`src/rtl/prime_cmd_mux.sv`:
```
// Forwards the PRIME string's actuator commands; forces SAFE_VALUE while blanking a switchover or when the prime string goes stale.
// Latency: prime -> prime_q 1 cycle, state reacts the cycle after; an accepted command reaches out_data 1 cycle after acceptance.
// Backpressure: none; both readys stay high and non-prime or blanked commands are discarded.
module prime_cmd_mux #(
    parameter int                DATA_W        = 8,
    parameter int                BLANK_CYCLES  = 25000,
    parameter int                STALE_TIMEOUT = 2500000,
    parameter logic [DATA_W-1:0] SAFE_VALUE    = {DATA_W{1'b0}}
) (
    input  logic              clk,
    input  logic              reset,
    input  logic [1:0]        prime,
    input  logic [DATA_W-1:0] cmd_a,
    input  logic              cmd_a_valid,
    output logic              cmd_a_ready,
    input  logic [DATA_W-1:0] cmd_b,
    input  logic              cmd_b_valid,
    output logic              cmd_b_ready,
    output logic [DATA_W-1:0] out_data,
    output logic              out_strobe,
    output logic [1:0]        active_str,
    output logic              stale,
    output logic [7:0]        switch_cnt
);

    localparam int BW = $clog2(BLANK_CYCLES + 1);
    localparam int SW = $clog2(STALE_TIMEOUT + 1);
    localparam logic [BW-1:0] BLANK_LAST = BW'(BLANK_CYCLES - 1);
    localparam logic [SW-1:0] STALE_LAST = SW'(STALE_TIMEOUT - 1);

    typedef enum logic [1:0] {S_IDLE, S_PASS_A, S_PASS_B, S_BLANK} state_t;

    state_t            state_q, state_d;
    logic [1:0]        prime_q, prime_d;
    logic              tgt_b_q, tgt_b_d;
    logic [BW-1:0]     blank_cnt_q, blank_cnt_d;
    logic [SW-1:0]     stale_cnt_q, stale_cnt_d;
    logic [DATA_W-1:0] out_data_q, out_data_d;
    logic              out_strobe_q, out_strobe_d;
    logic [1:0]        active_str_q, active_str_d;
    logic              stale_q, stale_d;
    logic [7:0]        switch_cnt_q, switch_cnt_d;

    logic prime_a, prime_b, acc_a, acc_b, enter_blank;

    always_comb begin
        prime_a     = (prime_q == 2'b01);
        prime_b     = (prime_q == 2'b10);
        acc_a       = (state_q == S_PASS_A) && cmd_a_valid;
        acc_b       = (state_q == S_PASS_B) && cmd_b_valid;
        prime_d     = prime;
        state_d     = state_q;
        tgt_b_d     = tgt_b_q;
        blank_cnt_d = '0;
        enter_blank = 1'b0;

        case (state_q)
            S_IDLE: begin
                if (prime_a || prime_b) begin
                    state_d     = S_BLANK;
                    tgt_b_d     = prime_b;
                    enter_blank = 1'b1;
                end
            end
            S_PASS_A: begin
                if (prime_b) begin
                    state_d     = S_BLANK;
                    tgt_b_d     = 1'b1;
                    enter_blank = 1'b1;
                end else if (!prime_a) begin
                    state_d = S_IDLE;
                end
            end
            S_PASS_B: begin
                if (prime_a) begin
                    state_d     = S_BLANK;
                    tgt_b_d     = 1'b0;
                    enter_blank = 1'b1;
                end else if (!prime_b) begin
                    state_d = S_IDLE;
                end
            end
            S_BLANK: begin
                // A flip to the other string restarts the whole interval.
                if (!prime_a && !prime_b) begin
                    state_d = S_IDLE;
                end else if (prime_b != tgt_b_q) begin
                    tgt_b_d     = prime_b;
                    enter_blank = 1'b1;
                end else if (blank_cnt_q == BLANK_LAST) begin
                    state_d = tgt_b_q ? S_PASS_B : S_PASS_A;
                end else begin
                    blank_cnt_d = blank_cnt_q + 1'b1;
                end
            end
            default: state_d = S_IDLE;
        endcase

        switch_cnt_d = switch_cnt_q;
        if (enter_blank && switch_cnt_q != 8'hFF) begin
            switch_cnt_d = switch_cnt_q + 8'd1;
        end

        out_data_d   = out_data_q;
        out_strobe_d = 1'b0;
        stale_d      = stale_q;
        stale_cnt_d  = stale_cnt_q;
        if (state_d == S_IDLE || state_d == S_BLANK) begin
            out_data_d  = SAFE_VALUE;
            stale_d     = 1'b0;
            stale_cnt_d = '0;
        end else if (state_d == state_q) begin
            // Acceptance is checked first so it beats a coincident timeout.
            if (acc_a || acc_b) begin
                out_data_d   = acc_a ? cmd_a : cmd_b;
                out_strobe_d = 1'b1;
                stale_d      = 1'b0;
                stale_cnt_d  = '0;
            end else if (stale_cnt_q == STALE_LAST) begin
                stale_d    = 1'b1;
                out_data_d = SAFE_VALUE;
            end else begin
                stale_cnt_d = stale_cnt_q + 1'b1;
            end
        end

        active_str_d = (state_d == S_PASS_A) ? 2'b01 :
                       (state_d == S_PASS_B) ? 2'b10 : 2'b00;
    end

    always_ff @(posedge clk) begin
        if (reset) begin
            prime_q      <= 2'b00;
            state_q      <= S_IDLE;
            tgt_b_q      <= 1'b0;
            blank_cnt_q  <= '0;
            stale_cnt_q  <= '0;
            out_data_q   <= SAFE_VALUE;
            out_strobe_q <= 1'b0;
            active_str_q <= 2'b00;
            stale_q      <= 1'b0;
            switch_cnt_q <= 8'd0;
        end else begin
            prime_q      <= prime_d;
            state_q      <= state_d;
            tgt_b_q      <= tgt_b_d;
            blank_cnt_q  <= blank_cnt_d;
            stale_cnt_q  <= stale_cnt_d;
            out_data_q   <= out_data_d;
            out_strobe_q <= out_strobe_d;
            active_str_q <= active_str_d;
            stale_q      <= stale_d;
            switch_cnt_q <= switch_cnt_d;
        end
    end

    // Every state either passes a string through or discards it, so neither side ever stalls.
    assign cmd_a_ready = 1'b1;
    assign cmd_b_ready = 1'b1;
    assign out_data    = out_data_q;
    assign out_strobe  = out_strobe_q;
    assign active_str  = active_str_q;
    assign stale       = stale_q;
    assign switch_cnt  = switch_cnt_q;

endmodule
```
`config.mk`:
```
export PLATFORM = asap7
export DESIGN_NAME = prime_cmd_mux
export DESIGN_NICKNAME = d
export VERILOG_FILES = /design/src/rtl/prime_cmd_mux.sv
export SDC_FILE = /design/constraint.sdc
export NUM_CORES = 1
export LEC_CHECK = 0
export BUFFER_PORTS_ARGS = -buffer_cell BUFx2_ASAP7_75t_R
export CAP_MARGIN = 20
export CORE_ASPECT_RATIO = 1.5
export CORE_MARGIN = 1
export CORE_UTILIZATION = 32
export CORNER = TC
export DETAILED_ROUTE_END_ITERATION = 8
export GPL_TIMING_DRIVEN = 0
export MAX_ROUTING_LAYER = M5
export PLACE_DENSITY = 0.6
export SLEW_MARGIN = 20
export SYNTH_ARGS = -nofsm -noshare
export SYNTH_HDL_FRONTEND = slang
export SYNTH_SLANG_ARGS = --single-unit
```
`constraint.sdc`:
```
# times in ps, capacitances in fF
create_clock -name clk -period 600 [get_ports clk]
set_input_delay 90 -clock clk [delete_from_list [all_inputs] [get_ports clk]]
set_output_delay 90 -clock clk [all_outputs]
set_load 10 [all_outputs]
```
---- Word-level counts from Yosys, hierarchy flattened ----
Cells that the tools add are included.
storage, ports and cells
  input bits .............................. 22
  word-level logic and storage cells ...... 86
  register bits ........................... 62
  output and inout bits ................... 22
operators by class
  $add $sub $neg .......................... 3
  equal/unequal tests ..................... 19
  mux-type cells .......................... 32
  bitwise gates (word level) .............. 2
  reduce and logical (&&, ||, !) cells .... 19
operators with widths
  cell                     count
  $mux W22                 2
  $mux W8                  3
  $add A22 B1 Y22 const B  1
  $eq A22 B22 Y1 const B   1
  $mux W2                  10
  $add A15 B1 Y15 const B  1
  $eq A15 B15 Y1 const B   1
  $mux W1                  14
  $ne A2 B2 Y1 const B     6
  $eq A2 B2 Y1 const B     5
  $add A8 B1 Y8 const B    1
  $ne A8 B8 Y1 const B     1
  $pmux W1 S4              2
  $pmux W2 S4              1
  $eq A2 B1 Y1 const B     3
  $reduce_and A5 Y1        1
  $reduce_or A5 Y1         1
  $logic_and A1 B1 Y1      4
  $logic_not A2 Y1         2
  $reduce_and A2 Y1        2
  $reduce_or A2 Y1         2
  $logic_or A1 B1 Y1       3
  $reduce_or A3 Y1         1
  $eq A2 B2 Y1             1
  4 further kinds          6

---- Longest topological paths before layout ----
Gate-level depths: netlist of run 1.
  depth after elaboration ................. 8
  gate-level depth with buffers ........... 9
  gate-level depth less buffers ........... 6

---- Least setup slack after synthesis of run 1 ----
No wires, ideal clock.
  kind .................................... reg-to-reg
  start ................................... register blank_cnt_q[1]
  end ..................................... register blank_cnt_q[14]
  data arrival time ....................... 314.4 ps
  stages on the path, launching flop included .. 7
  clock period less this slack ............ 334.6 ps
  required time ........................... 579.8 ps
  setup slack ............................. 265.4 ps
  cells stage by stage .................... DFFHQNx1 -> OR5x1 -> OR5x1 -> OR3x1 -> OR3x1 -> OAI21x1 -> AND3x2
on the way
  longest elaborated chain between the ends .. 2
RTL lines
  what                                                     line  text
  start: declaration                                       36    logic [BW-1:0] blank_cnt_q, blank_cnt_d;
  start signal: assignment                                 147   blank_cnt_q <= blank_cnt_d;
  branches (longest 2 deep; another with $add A15 B1 Y15)  --
Several ways; the timed one is not identified.
A chain may end at the register's enable or synchronous reset.

---- Worst setup path in the final report of run 1 ----
  start ................................... register state_q[1]
  end ..................................... register stale_cnt_q[1]
on the way
  longest elaborated chain between the ends .. 7
RTL lines
  what                                              line  text
  start: declaration                                33    state_t state_q, state_d;
  start signal: assignment                          145   state_q <= state_d;
  $mux W2                                           90    end else if (blank_cnt_q == BLANK_LAST) begin
  $mux W2                                           87    end else if (prime_b != tgt_b_q) begin
  $mux W2                                           85    if (!prime_a && !prime_b) begin
  $pmux W2 S4                                       57    case (state_q)
  $eq A2 B2 Y1 or $logic_not A2 Y1 (tied branches)  108   if (state_d == S_IDLE || state_d == S_BLANK) begin
  $logic_or A1 B1 Y1                                108
  $reduce_or A2 Y1 (no line)                        --
  end signal: assignment                            148   stale_cnt_q <= stale_cnt_d;
  end: declaration                                  37    logic [SW-1:0] stale_cnt_q, stale_cnt_d;
Parallel ways exist; a longest one is shown, timed or not.

==> results.toml, run 1 <==
[yosys]
ys_types = 34
synthAdderAreaFrac_pct = 0
synth_comb_area_leader = "simple AND/OR/NAND/NOR gates"
avgSynthCellArea_sq_um = 0.123
synth_simple_gate_area_share_pct = 35.0
synth_compound_area_share_pct = 18.2
syn-instance-count = 402
syn_area_sq_um = 49.6
async_reset_ff_share_pct = 0
synth_ff_type = "DFFHQNx1"
ys_seq_area_share_pct = 36.4
yosysWarnings = 1
yosys-top-cells-count = "62 x DFFHQNx1, 52 x INVx1, 30 x AND3x1"
yosys_register_bits = 62
synth_most_common_cell = "DFFHQNx1"
synthXorXnorAreaFrac_pct = 1.97
synth_top_area_share_pct = 36.4
synth.area.top_cells = "DFFHQNx1 36%, AND3x1 5.3%, AND2x2 4.6%, INVx1 4.6%, NAND2x1 4.2%"
synth_top_area_cell = "DFFHQNx1"

[worst_setup_path]
worstPathRequired_ps = 651
cp_slowest_cell = "DFFHQNx1"
start_kind = "flop"
cpMostUsedCell = "BUFx2"
path_cells = "BUFx2 -> INVx1 -> OR4x1 -> AO32x1 -> NOR3x1 -> BUFx2 -> AND4x1 -> OA31x2"
setup.worst_path.end_class = "flop"
critPathBufInv = 3
cp.arrival_ps = 417
crit_fanout = 10
cpLargestDelayFamily = "simple AND/OR/NAND/NOR gates"
slowest_delay_ps = 51
critical_path_class = "reg2reg"

[placed_design]
dp_hpwl_microns = 776
place_area_sq_um = 55.8
post-place-ws_ps = 235
dp_cells = 555
portBuffers = 40
routabilityCongestion = 0.625

[clock_network]
cts_tree = "built"
numClockSinks = 62
numCtsBuffers = 9
cts_root_buf = "BUFx4"
htreeDepth = 3
cts_setup_buffers = 0
cts-resized-gates = 0
clock_latency_ps = 62
cts_buffer_depth = 2
cts_hold_buf = 0
clk_pin_slew_worst_paths_ps = 21

[outcome]
status = "finished clean"

[floorplan]
die_x_microns = 12.2
initial_utilization_pct = 32.5
die_area_sq_um = 210
core-area_sq_um = 153
die_h_microns = 17.2
io_pins = 44
fp-row-count = 56

[drt]
drcViolationCount = 0
ant_nets = 0
drt_iter0_drc = 59
wirelength_microns = 1020
num_vias = 3715
first_pass_iters = 4
viasPerCell = 6.51
wl_per_cell_microns = 1.79

[sta]
finalSetupTns_ps = 0
slew_viol_final = 0
layout_setup_ws_ps = 234
worst_pin_slew_ps = 86.9
worst_clock_skew_ps = 3.46
max_slew_margin_pct = 72.8
hold_viol_final = 0
setup_violations = 0
final.min_clock_period_ps = 366
fmax_ghz = 2.73
period_share_pct = 61.0
rsz0062_at_grt = "false"
whs_ps = 45.5

[finish]
syn2layout_area_growth_pct = 16.8
finalCoreUtilization_pct = 38.0
stdcell_area_sq_um = 58.0
num_antenna_cells = 0
fin_cells = 571
nets = 476
drive_above_1_share_pct = 35.1

[worst_hold_path]
holdCritPathClass = "in2reg"

[power]
p_per_area_nw_per_um2 = 4700
total_power_uw = 273
irDropWorstVdd_mv = 1.32
p_leak_nw = 51.8

[global_route]
grt.total_usage_pct = 7.90
grt_max_degree = 11
grt-ovfl-total = 0
grt_pass1_vias = 3732
grt_pass1_wl_microns = 1650

[run]
cap_viol_max_count = 0
-- power breakdown --
part / total, mW / switching (mW) / internal, mW / leakage (nW)
sequential: 0.126 / 0.00142 / 0.124 / 13.6
combinational: 0.0362 / 0.0227 / 0.0135 / 35.4
clock: 0.111 / 0.0446 / 0.0661 / 2.81
-- cell type report --
type / count / area [sq um]
inverters: 52 / 2.27
plain buffers: 24 / 1.81
fillers: 780 / 94.7
tie cells: 2 / 0.0875
well taps: 112 / 3.27
repair buffers: 40 / 2.92
flip-flops and latches: 62 / 18.1
multi-input cells: 263 / 27.4
clock buffers: 16 / 2.13
-- cell usage in the layout (no fill, tap or decap), drive strengths merged, types with 5 or more instances in the layout --
| master | n |
|---|---|
| OR3 | 22 |
| OR4 | 9 |
| OAI21 | 7 |
| OR2 | 13 |
| AND3 | 31 |
| AO21 | 13 |
| OA211 | 9 |
| OA21 | 17 |
| NOR2 | 19 |
| NAND2 | 24 |
| AND4 | 13 |
| AO32 | 9 |
| AOI21 | 8 |
| AND2 | 26 |
| BUF | 80 |
| DFFHQN | 62 |
| NOR3 | 5 |
| INV | 52 |
| OR5 | 7 |
| AND5 | 13 |
-- path summary, 6_finish.rpt --
path	startpoint	to	slack (ps)	cells after the start
worst max-delay path	state_q[1]	stale_cnt_q[1]	234	8
worst min-delay path	prime[0]	prime_q[0]	46	2
worst min register to register	switch_cnt[7]	switch_cnt[7]	60	1
worst max register to register	state_q[1]	stale_cnt_q[1]	234	8
-- cells by family (layout without fill, tap and decap cells) --
kind of cell           after synthesis  in the layout
AND/OR/NAND/NOR                    183            183
AO/OA/AOI/OAI                       74             74
XOR/XNOR                             6              6
other                                1              2
flip-flops                          62             62
buffers and inverters               76            132
-- metal layers --
layer | routed length, microns | share of wire [%] | up-vias | global-route usage [%]
M4 | 51 | 5.0 | 52 | 1.78
M3 | 584 | 57 | 148 | 14.4
M1 | - | - | 1509 | -
M5 | 42 | 4.1 | 0 | 2.19
M6 | 0 | 0 | 0 | -
M7 | 0 | 0 | - | -
M2 | 340 | 33 | 2006 | 10.8
-- registers in the layout, summed over array words and instances, names as in the netlist --
| signal | cells |
|---|---|
| out_strobe | 1 |
| blank_cnt_q | 15 |
| out_data | 8 |
| tgt_b_q | 1 |
| active_str | 2 |
| switch_cnt | 8 |
| stale | 1 |
| state_q | 2 |
| prime_q | 2 |
| stale_cnt_q | 22 |
Note: power is estimated with default switching activity, not from simulation.
==> run 2, diff against run 1 <==
--- a/config.mk
+++ b/config.mk
@@ -5,6 +5,7 @@
 export SDC_FILE = /design/constraint.sdc
 export NUM_CORES = 1
 export LEC_CHECK = 0
+export ABC_AREA = 1
 export BUFFER_PORTS_ARGS = -buffer_cell BUFx2_ASAP7_75t_R
 export CAP_MARGIN = 20
 export CORE_ASPECT_RATIO = 1.5
@@ -14,7 +15,7 @@
 export DETAILED_ROUTE_END_ITERATION = 8
 export GPL_TIMING_DRIVEN = 0
 export MAX_ROUTING_LAYER = M5
-export PLACE_DENSITY = 0.6
+export PLACE_DENSITY = 0.59
 export SLEW_MARGIN = 20
 export SYNTH_ARGS = -nofsm -noshare
 export SYNTH_HDL_FRONTEND = slang
==> constraint.sdc (replaced) <==
# times in ps, capacitances in fF
create_clock -name clk -period 350 [get_ports clk]
set_input_delay 52.5 -clock clk [delete_from_list [all_inputs] [get_ports clk]]
set_output_delay 52.5 -clock clk [all_outputs]
set_load 10 [all_outputs]
==> results.toml, run 2 <==
[worst_setup_path]
worstPathRequired_ps = 399
setup.worst_path.end_class = "flop"
cp.arrival_ps = 389
start_kind = "flop"
crit_fanout = 10
cpLargestDelayFamily = "buffers and inverters"
critPathBufInv = 5
path_cells = "INVx3 -> AND3x1 -> BUFx6f -> AO21x2 -> INVx3 -> AND4x1 -> BUFx6f -> BUFx2 -> OAI21x1 -> AOI21x1"
cp_slowest_cell = "DFFHQNx1"
slowest_delay_ps = 75
critical_path_class = "reg2reg"

[drt]
drt_iter0_drc = 96
drcViolationCount = 0
viasPerCell = 5.85
ant_nets = 0
highest_layer = "M5"
first_pass_iters = 4
wl_m2_microns = 396
wirelength_microns = 1080
num_vias = 4004
wl_m3_microns = 591
dr_wl_m4_microns = 52
wl_per_cell_microns = 1.58

[yosys]
synth_ff_type = "DFFHQNx1"
yosys-top-cells-count = "77 x INVx1, 66 x NAND2x1, 62 x DFFHQNx1"
yosys_register_bits = 62
syn_area_sq_um = 58.7
synth.area.top_cells = "DFFHQNx1 31%, NAND2x1 9.8%, AOI21x1 8.0%, OAI21x1 8.0%, NOR2x1 7.9%"
synth_most_common_cell = "INVx1"
ys_types = 32
yosysWarnings = 1
syn-instance-count = 507
synth_top_area_cell = "DFFHQNx1"
ys_seq_area_share_pct = 30.8
synth_top_area_share_pct = 30.8
async_reset_ff_share_pct = 0
avgSynthCellArea_sq_um = 0.116

[clock_network]
clock_latency_ps = 63
cts_hold_buf = 0
htreeDepth = 3
numCtsBuffers = 9
cts_root_buf = "BUFx4"
cts_buffer_depth = 2
numClockSinks = 62
cts_tree = "built"
clk_pin_slew_worst_paths_ps = 20

[finish]
largestRegisters = "stale_cnt_q x22, blank_cnt_q x15"
final_common_cell = "INVx1"
num_antenna_cells = 0
largest-register = "stale_cnt_q"
syn2layout_area_growth_pct = 13.9
nets = 582
drive_above_1_share_pct = 26.1
mostFrequentLayoutCells = "77 x INVx1, 66 x NAND2x1, 62 x DFFHQNx1"
largest_register_ffs = 22
fill_cells = 895

[power]
p_per_area_nw_per_um2 = 6590
irDropWorstVdd_mv = 3.11
p_leak_nw = 58.5
total_power_uw = 440

[outcome]
status = "finished clean"

[worst_hold_path]
holdCritPathClass = "in2reg"

[run]
cap_viol_max_count = 0

[global_route]
grt-ovfl-total = 0
grt.total_usage_pct = 7.38
grt_pass1_wl_microns = 1760
grt_max_degree = 11
grt_pass1_vias = 3953

[placed_design]
dp_hpwl_microns = 869
post-place-ws_ps = 8.57
portBuffers = 41
routabilityCongestion = 0.566

[floorplan]
core-area_sq_um = 181
die_x_microns = 13.1
io_pins = 44
initial_utilization_pct = 32.3
fp-row-count = 61
die_h_microns = 18.6
die_area_sq_um = 243

[sta]
max_slew_margin_pct = 71.2
setup_violations = 0
period_share_pct = 97.1
worst_clock_skew_ps = 3.95
finalSetupTns_ps = 0
worst_pin_slew_ps = 92.1
hold_viol_final = 0
layout_setup_ws_ps = 10.1
slew_viol_final = 0
final.min_clock_period_ps = 340
rsz0062_at_grt = "false"
fmax_ghz = 2.94
run 2: cell count changes after synthesis, sizes merged, moves of 6 or more:
| cell | delta |
|---|---|
| OR5 | -7 |
| OR3 | -18 |
| OR2 | -9 |
| AO32 | -9 |
| NAND2 | +43 |
| NAND3 | +7 |
| AND5 | -12 |
| AND4 | -8 |
| AOI21 | +32 |
| AO21 | +7 |
| NOR2 | +37 |
| INV | +31 |
| OAI21 | +33 |
| OR4 | -6 |
run 2: power by group:
part | internal [mW] | switching, mW | leakage (nW)
logic | 0.0263 | 0.0535 | 43.1
clock network | 0.0720 | 0.0733 | 1.76
registers | 0.213 | 0.00248 | 13.6
run 2: worst paths after layout:
check	start	end	slack, ps	cells past startpoint
min	prime[0]	prime_q[0]	9	2
min reg2reg	out_data[0]	out_data[0]	63	3
max	state_q[0]	stale_cnt_q[5]	10	10
max reg2reg	state_q[0]	stale_cnt_q[5]	10	10
run 2: per-layer routing:
layer | up-vias | GRT usage (%)
M3 | 141 | 12.5
M6 | 0 | -
M2 | 2104 | 11.2
M4 | 46 | 1.74
M7 | - | -
M1 | 1713 | -
M5 | 0 | 1.92
run 2: area by class of cell:
cell class,count,area (sq um),area share (%)
buffer,22,2.19,3.27
clock buffer,14,1.50,2.25
inverter,83,3.75,5.61
multi-input combinational,339,34.7,51.9
sequential,62,18.1,27.1
tap,122,3.56,5.33
tie,2,0.0875,0.131
timing repair buffer,41,2.99,4.47
run 2: worst reg2reg max path, stage by stage, from the launching register on:
cell,delay [ps]
DFFHQNx1,75
INVx3,23
AND3x1,22
BUFx6f,21
AO21x2,30
INVx3,17
AND4x1,38
BUFx6f,22
BUFx2,45
OAI21x1,19
AOI21x1,14
run 2: cells by family (layout without fill, tap and decap cells):
logic type | count (synthesis) | in the layout | share of synthesized area, %
AND/OR/NAND/NOR | 213 | 213 | 34.6
AO/OA/AOI/OAI | 119 | 119 | 22.5
buffers and inverters | 105 | 160 | 10.1
flip-flops | 62 | 62 | 30.8
XOR/XNOR | 6 | 6 | 1.64
adder cells (fa/ha/maj) | 1 | 1 | 0.224
other | 1 | 2 | 0.0746
run 2: metrics by stage:
| step | util, % | hold WS, ps | area (sq um) | std cells |
|---|---|---|---|---|
| floorplan | - | 55.1 | 58.7 | 508 |
| global placement | 36.0 | 63.5 | 65.2 | 671 |
| detailed placement | 36.0 | 63.5 | 65.2 | 671 |
| CTS | 36.8 | 6.47 | 66.7 | 685 |
| global route | 36.8 | 2.65 | 66.8 | 685 |
| finish | 36.8 | 8.66 | 66.8 | 685 |
run 2: repair_timing:
item / CTS / global route
hold endpoints to repair: 0 / 0
endpoints found under the setup margin: 0 / 1
setup buffers: 0 / 0
resized for setup: 0 / 1
==> run 3, diff against run 2 <==
--- a/config.mk
+++ b/config.mk
@@ -20,3 +20,4 @@
 export SYNTH_ARGS = -nofsm -noshare
 export SYNTH_HDL_FRONTEND = slang
 export SYNTH_SLANG_ARGS = --single-unit
+export TNS_END_PERCENT = 100
==> constraint.sdc (replaced) <==
# times in ps, capacitances in fF
create_clock -name clk -period 350 [get_ports clk]
set_input_delay 17.5 -clock clk [delete_from_list [all_inputs] [get_ports clk]]
set_output_delay 17.5 -clock clk [all_outputs]
set_load 10 [all_outputs]
==> results.toml, run 3 (synthesized netlist as in run 2, its figures left out) <==
[power]
p_clk_share_pct = 32.8
p_per_area_nw_per_um2 = 6550
total_power_uw = 443
irDropWorstVdd_mv = 3.08
netSwitchingFraction_pct = 29.3
p_leak_nw = 59.2
p_seq_share_pct = 48.6
p_int_uw = 313
comb_power_share_pct = 18.5
switching_power_uw = 130

[worst_setup_path]
r2r_end = "stale_cnt_q[5]"
critical_path_depth = 10
cpLargestDelayFamily = "buffers and inverters"
critPathBufInv = 5
crit_path_end = "stale_cnt_q[5]"
critical_path_class = "reg2reg"
crit_path_start = "state_q[0]"
cp.arrival_ps = 389
worstPathRequired_ps = 399
crit_fanout = 10
slowest_delay_ps = 75
start_kind = "flop"
rrSetupSlack_ps = 10
path_cells = "INVx3 -> AND3x1 -> BUFx6f -> AO21x2 -> INVx3 -> AND4x1 -> BUFx6f -> BUFx2 -> OAI21x1 -> AOI21x1"
cp_slowest_cell = "DFFHQNx1"
setup.worst_path.end_class = "flop"
r2r_start = "state_q[0]"
rr_worst_depth = 10

[outcome]
status = "finished clean"

[worst_hold_path]
hp-start = "cmd_b[7]"
holdCritPathClass = "in2reg"

[drt]
drt_iter0_drc = 83
num_vias = 4068
viasPerCell = 5.84
first_pass_iters = 4
drcViolationCount = 0
ant_nets = 0
wirelength_microns = 1090
wl_per_cell_microns = 1.56

[floorplan]
die_h_microns = 18.6
fp-row-count = 61
die_area_sq_um = 243
core-area_sq_um = 181
io_pins = 44
die_x_microns = 13.1
initial_utilization_pct = 32.3

[sta]
setup_violations = 0
period_share_pct = 97.1
hold_viol_final = 0
fmax_ghz = 2.94
finalSetupTns_ps = 0
worst_pin_slew_ps = 94.5
final.min_clock_period_ps = 340
worst_clock_skew_ps = 3.88
slew_viol_final = 0
max_slew_margin_pct = 70.5
rsz0062_at_grt = "false"

[clock_network]
cts_root_buf = "BUFx4"
cts_setup_buffers = 0
clock_latency_ps = 63
clk_pin_slew_worst_paths_ps = 20
numCtsBuffers = 9
htreeDepth = 3
numClockSinks = 62
cts_tree = "built"
cts_buffer_depth = 2

[finish]
drive_above_1_share_pct = 27.5
num_antenna_cells = 0
mostFrequentLayoutCells = "77 x INVx1, 66 x NAND2x1, 64 x BUFx2"
largestRegisters = "stale_cnt_q x22, blank_cnt_q x15"
largest-register = "stale_cnt_q"
fill_cells = 891
nets = 593
fin_cells = 696
syn2layout_area_growth_pct = 15.3
finalCoreUtilization_pct = 37.3
largest_register_ffs = 22
final_common_cell = "INVx1"

[placed_design]
dp_hpwl_microns = 869
dp_cells = 671
routabilityCongestion = 0.566
portBuffers = 41

[run]
cap_viol_max_count = 0

[global_route]
grt_pass1_vias = 4014
grt.total_usage_pct = 7.45
grt_pass1_wl_microns = 1780
grt_max_degree = 11
grt-ovfl-total = 0
run 3: changes by cell type in the layout (fill, tap and decap cells not counted):
cell	delta
BUFx2	+11
run 3: worst register-to-register path: stages (launching register included):
cell and delay (ps):
DFFHQNx1 75, INVx3 23, AND3x1 22, BUFx6f 21
AO21x2 30, INVx3 17, AND4x1 38, BUFx6f 22
BUFx2 45, OAI21x1 19, AOI21x1 14
run 3: worst min path at each step:
stage | slack (ps) | end | cells past startpoint
6_report | 5 | out_data[7] | 4
5_1_grt | 2 | out_data[7] | 4
4_1_cts | 5 | out_data[7] | 4
3_5_place_dp | 42 | prime_q[0] | 2
3_3_place_gp | 42 | prime_q[1] | 2
2_1_floorplan | 20 | active_str[0] | 1
run 3: layout make-up:
type,instances,area (sq um),share of cell area (%)
plain buffers,22,2.19,3.23
well taps,122,3.56,5.26
tie cells,2,0.0875,0.129
clock buffers,14,1.50,2.22
inverters,83,3.75,5.54
multi-input cells,339,34.7,51.3
repair buffers,52,3.79,5.61
flip-flops and latches,62,18.1,26.7
run 3: power by group through the flow:
stage	logic (mW)	clock network (mW)	registers, mW
5_1_grt	0.0858	0.157	0.215
6_report	0.0820	0.145	0.215
3_3_place_gp	0.0803	0	0.224
3_5_place_dp	0.0805	0	0.224
4_1_cts	0.0827	0.148	0.215
2_1_floorplan	0.0671	0	0.224
run 3: metal layers:
metal / routed length, microns / global-route usage (%)
M2: 396 / 11.2
M4: 51 / 1.81
M5: 40 / 1.87
M6: 0 / -
M7: 0 / -
M3: 600 / 12.7
run 3: timing repair:
item | in CTS | in global routing
gates resized for setup | 0 | 1
endpoints found under the hold margin | 9 | 0
endpoints found under the setup margin | 0 | 1
hold buffers | 11 | 0
run 3: through the flow:
step,instance area [sq um],setup slack [ps],hold WS [ps]
floorplan,58.7,33.2,20.1
global placement,65.2,10.5,41.9
detailed placement,65.2,8.57,41.8
CTS,67.5,10.0,4.57
global route,67.6,0.665,2.17
finish,67.6,10.2,4.94
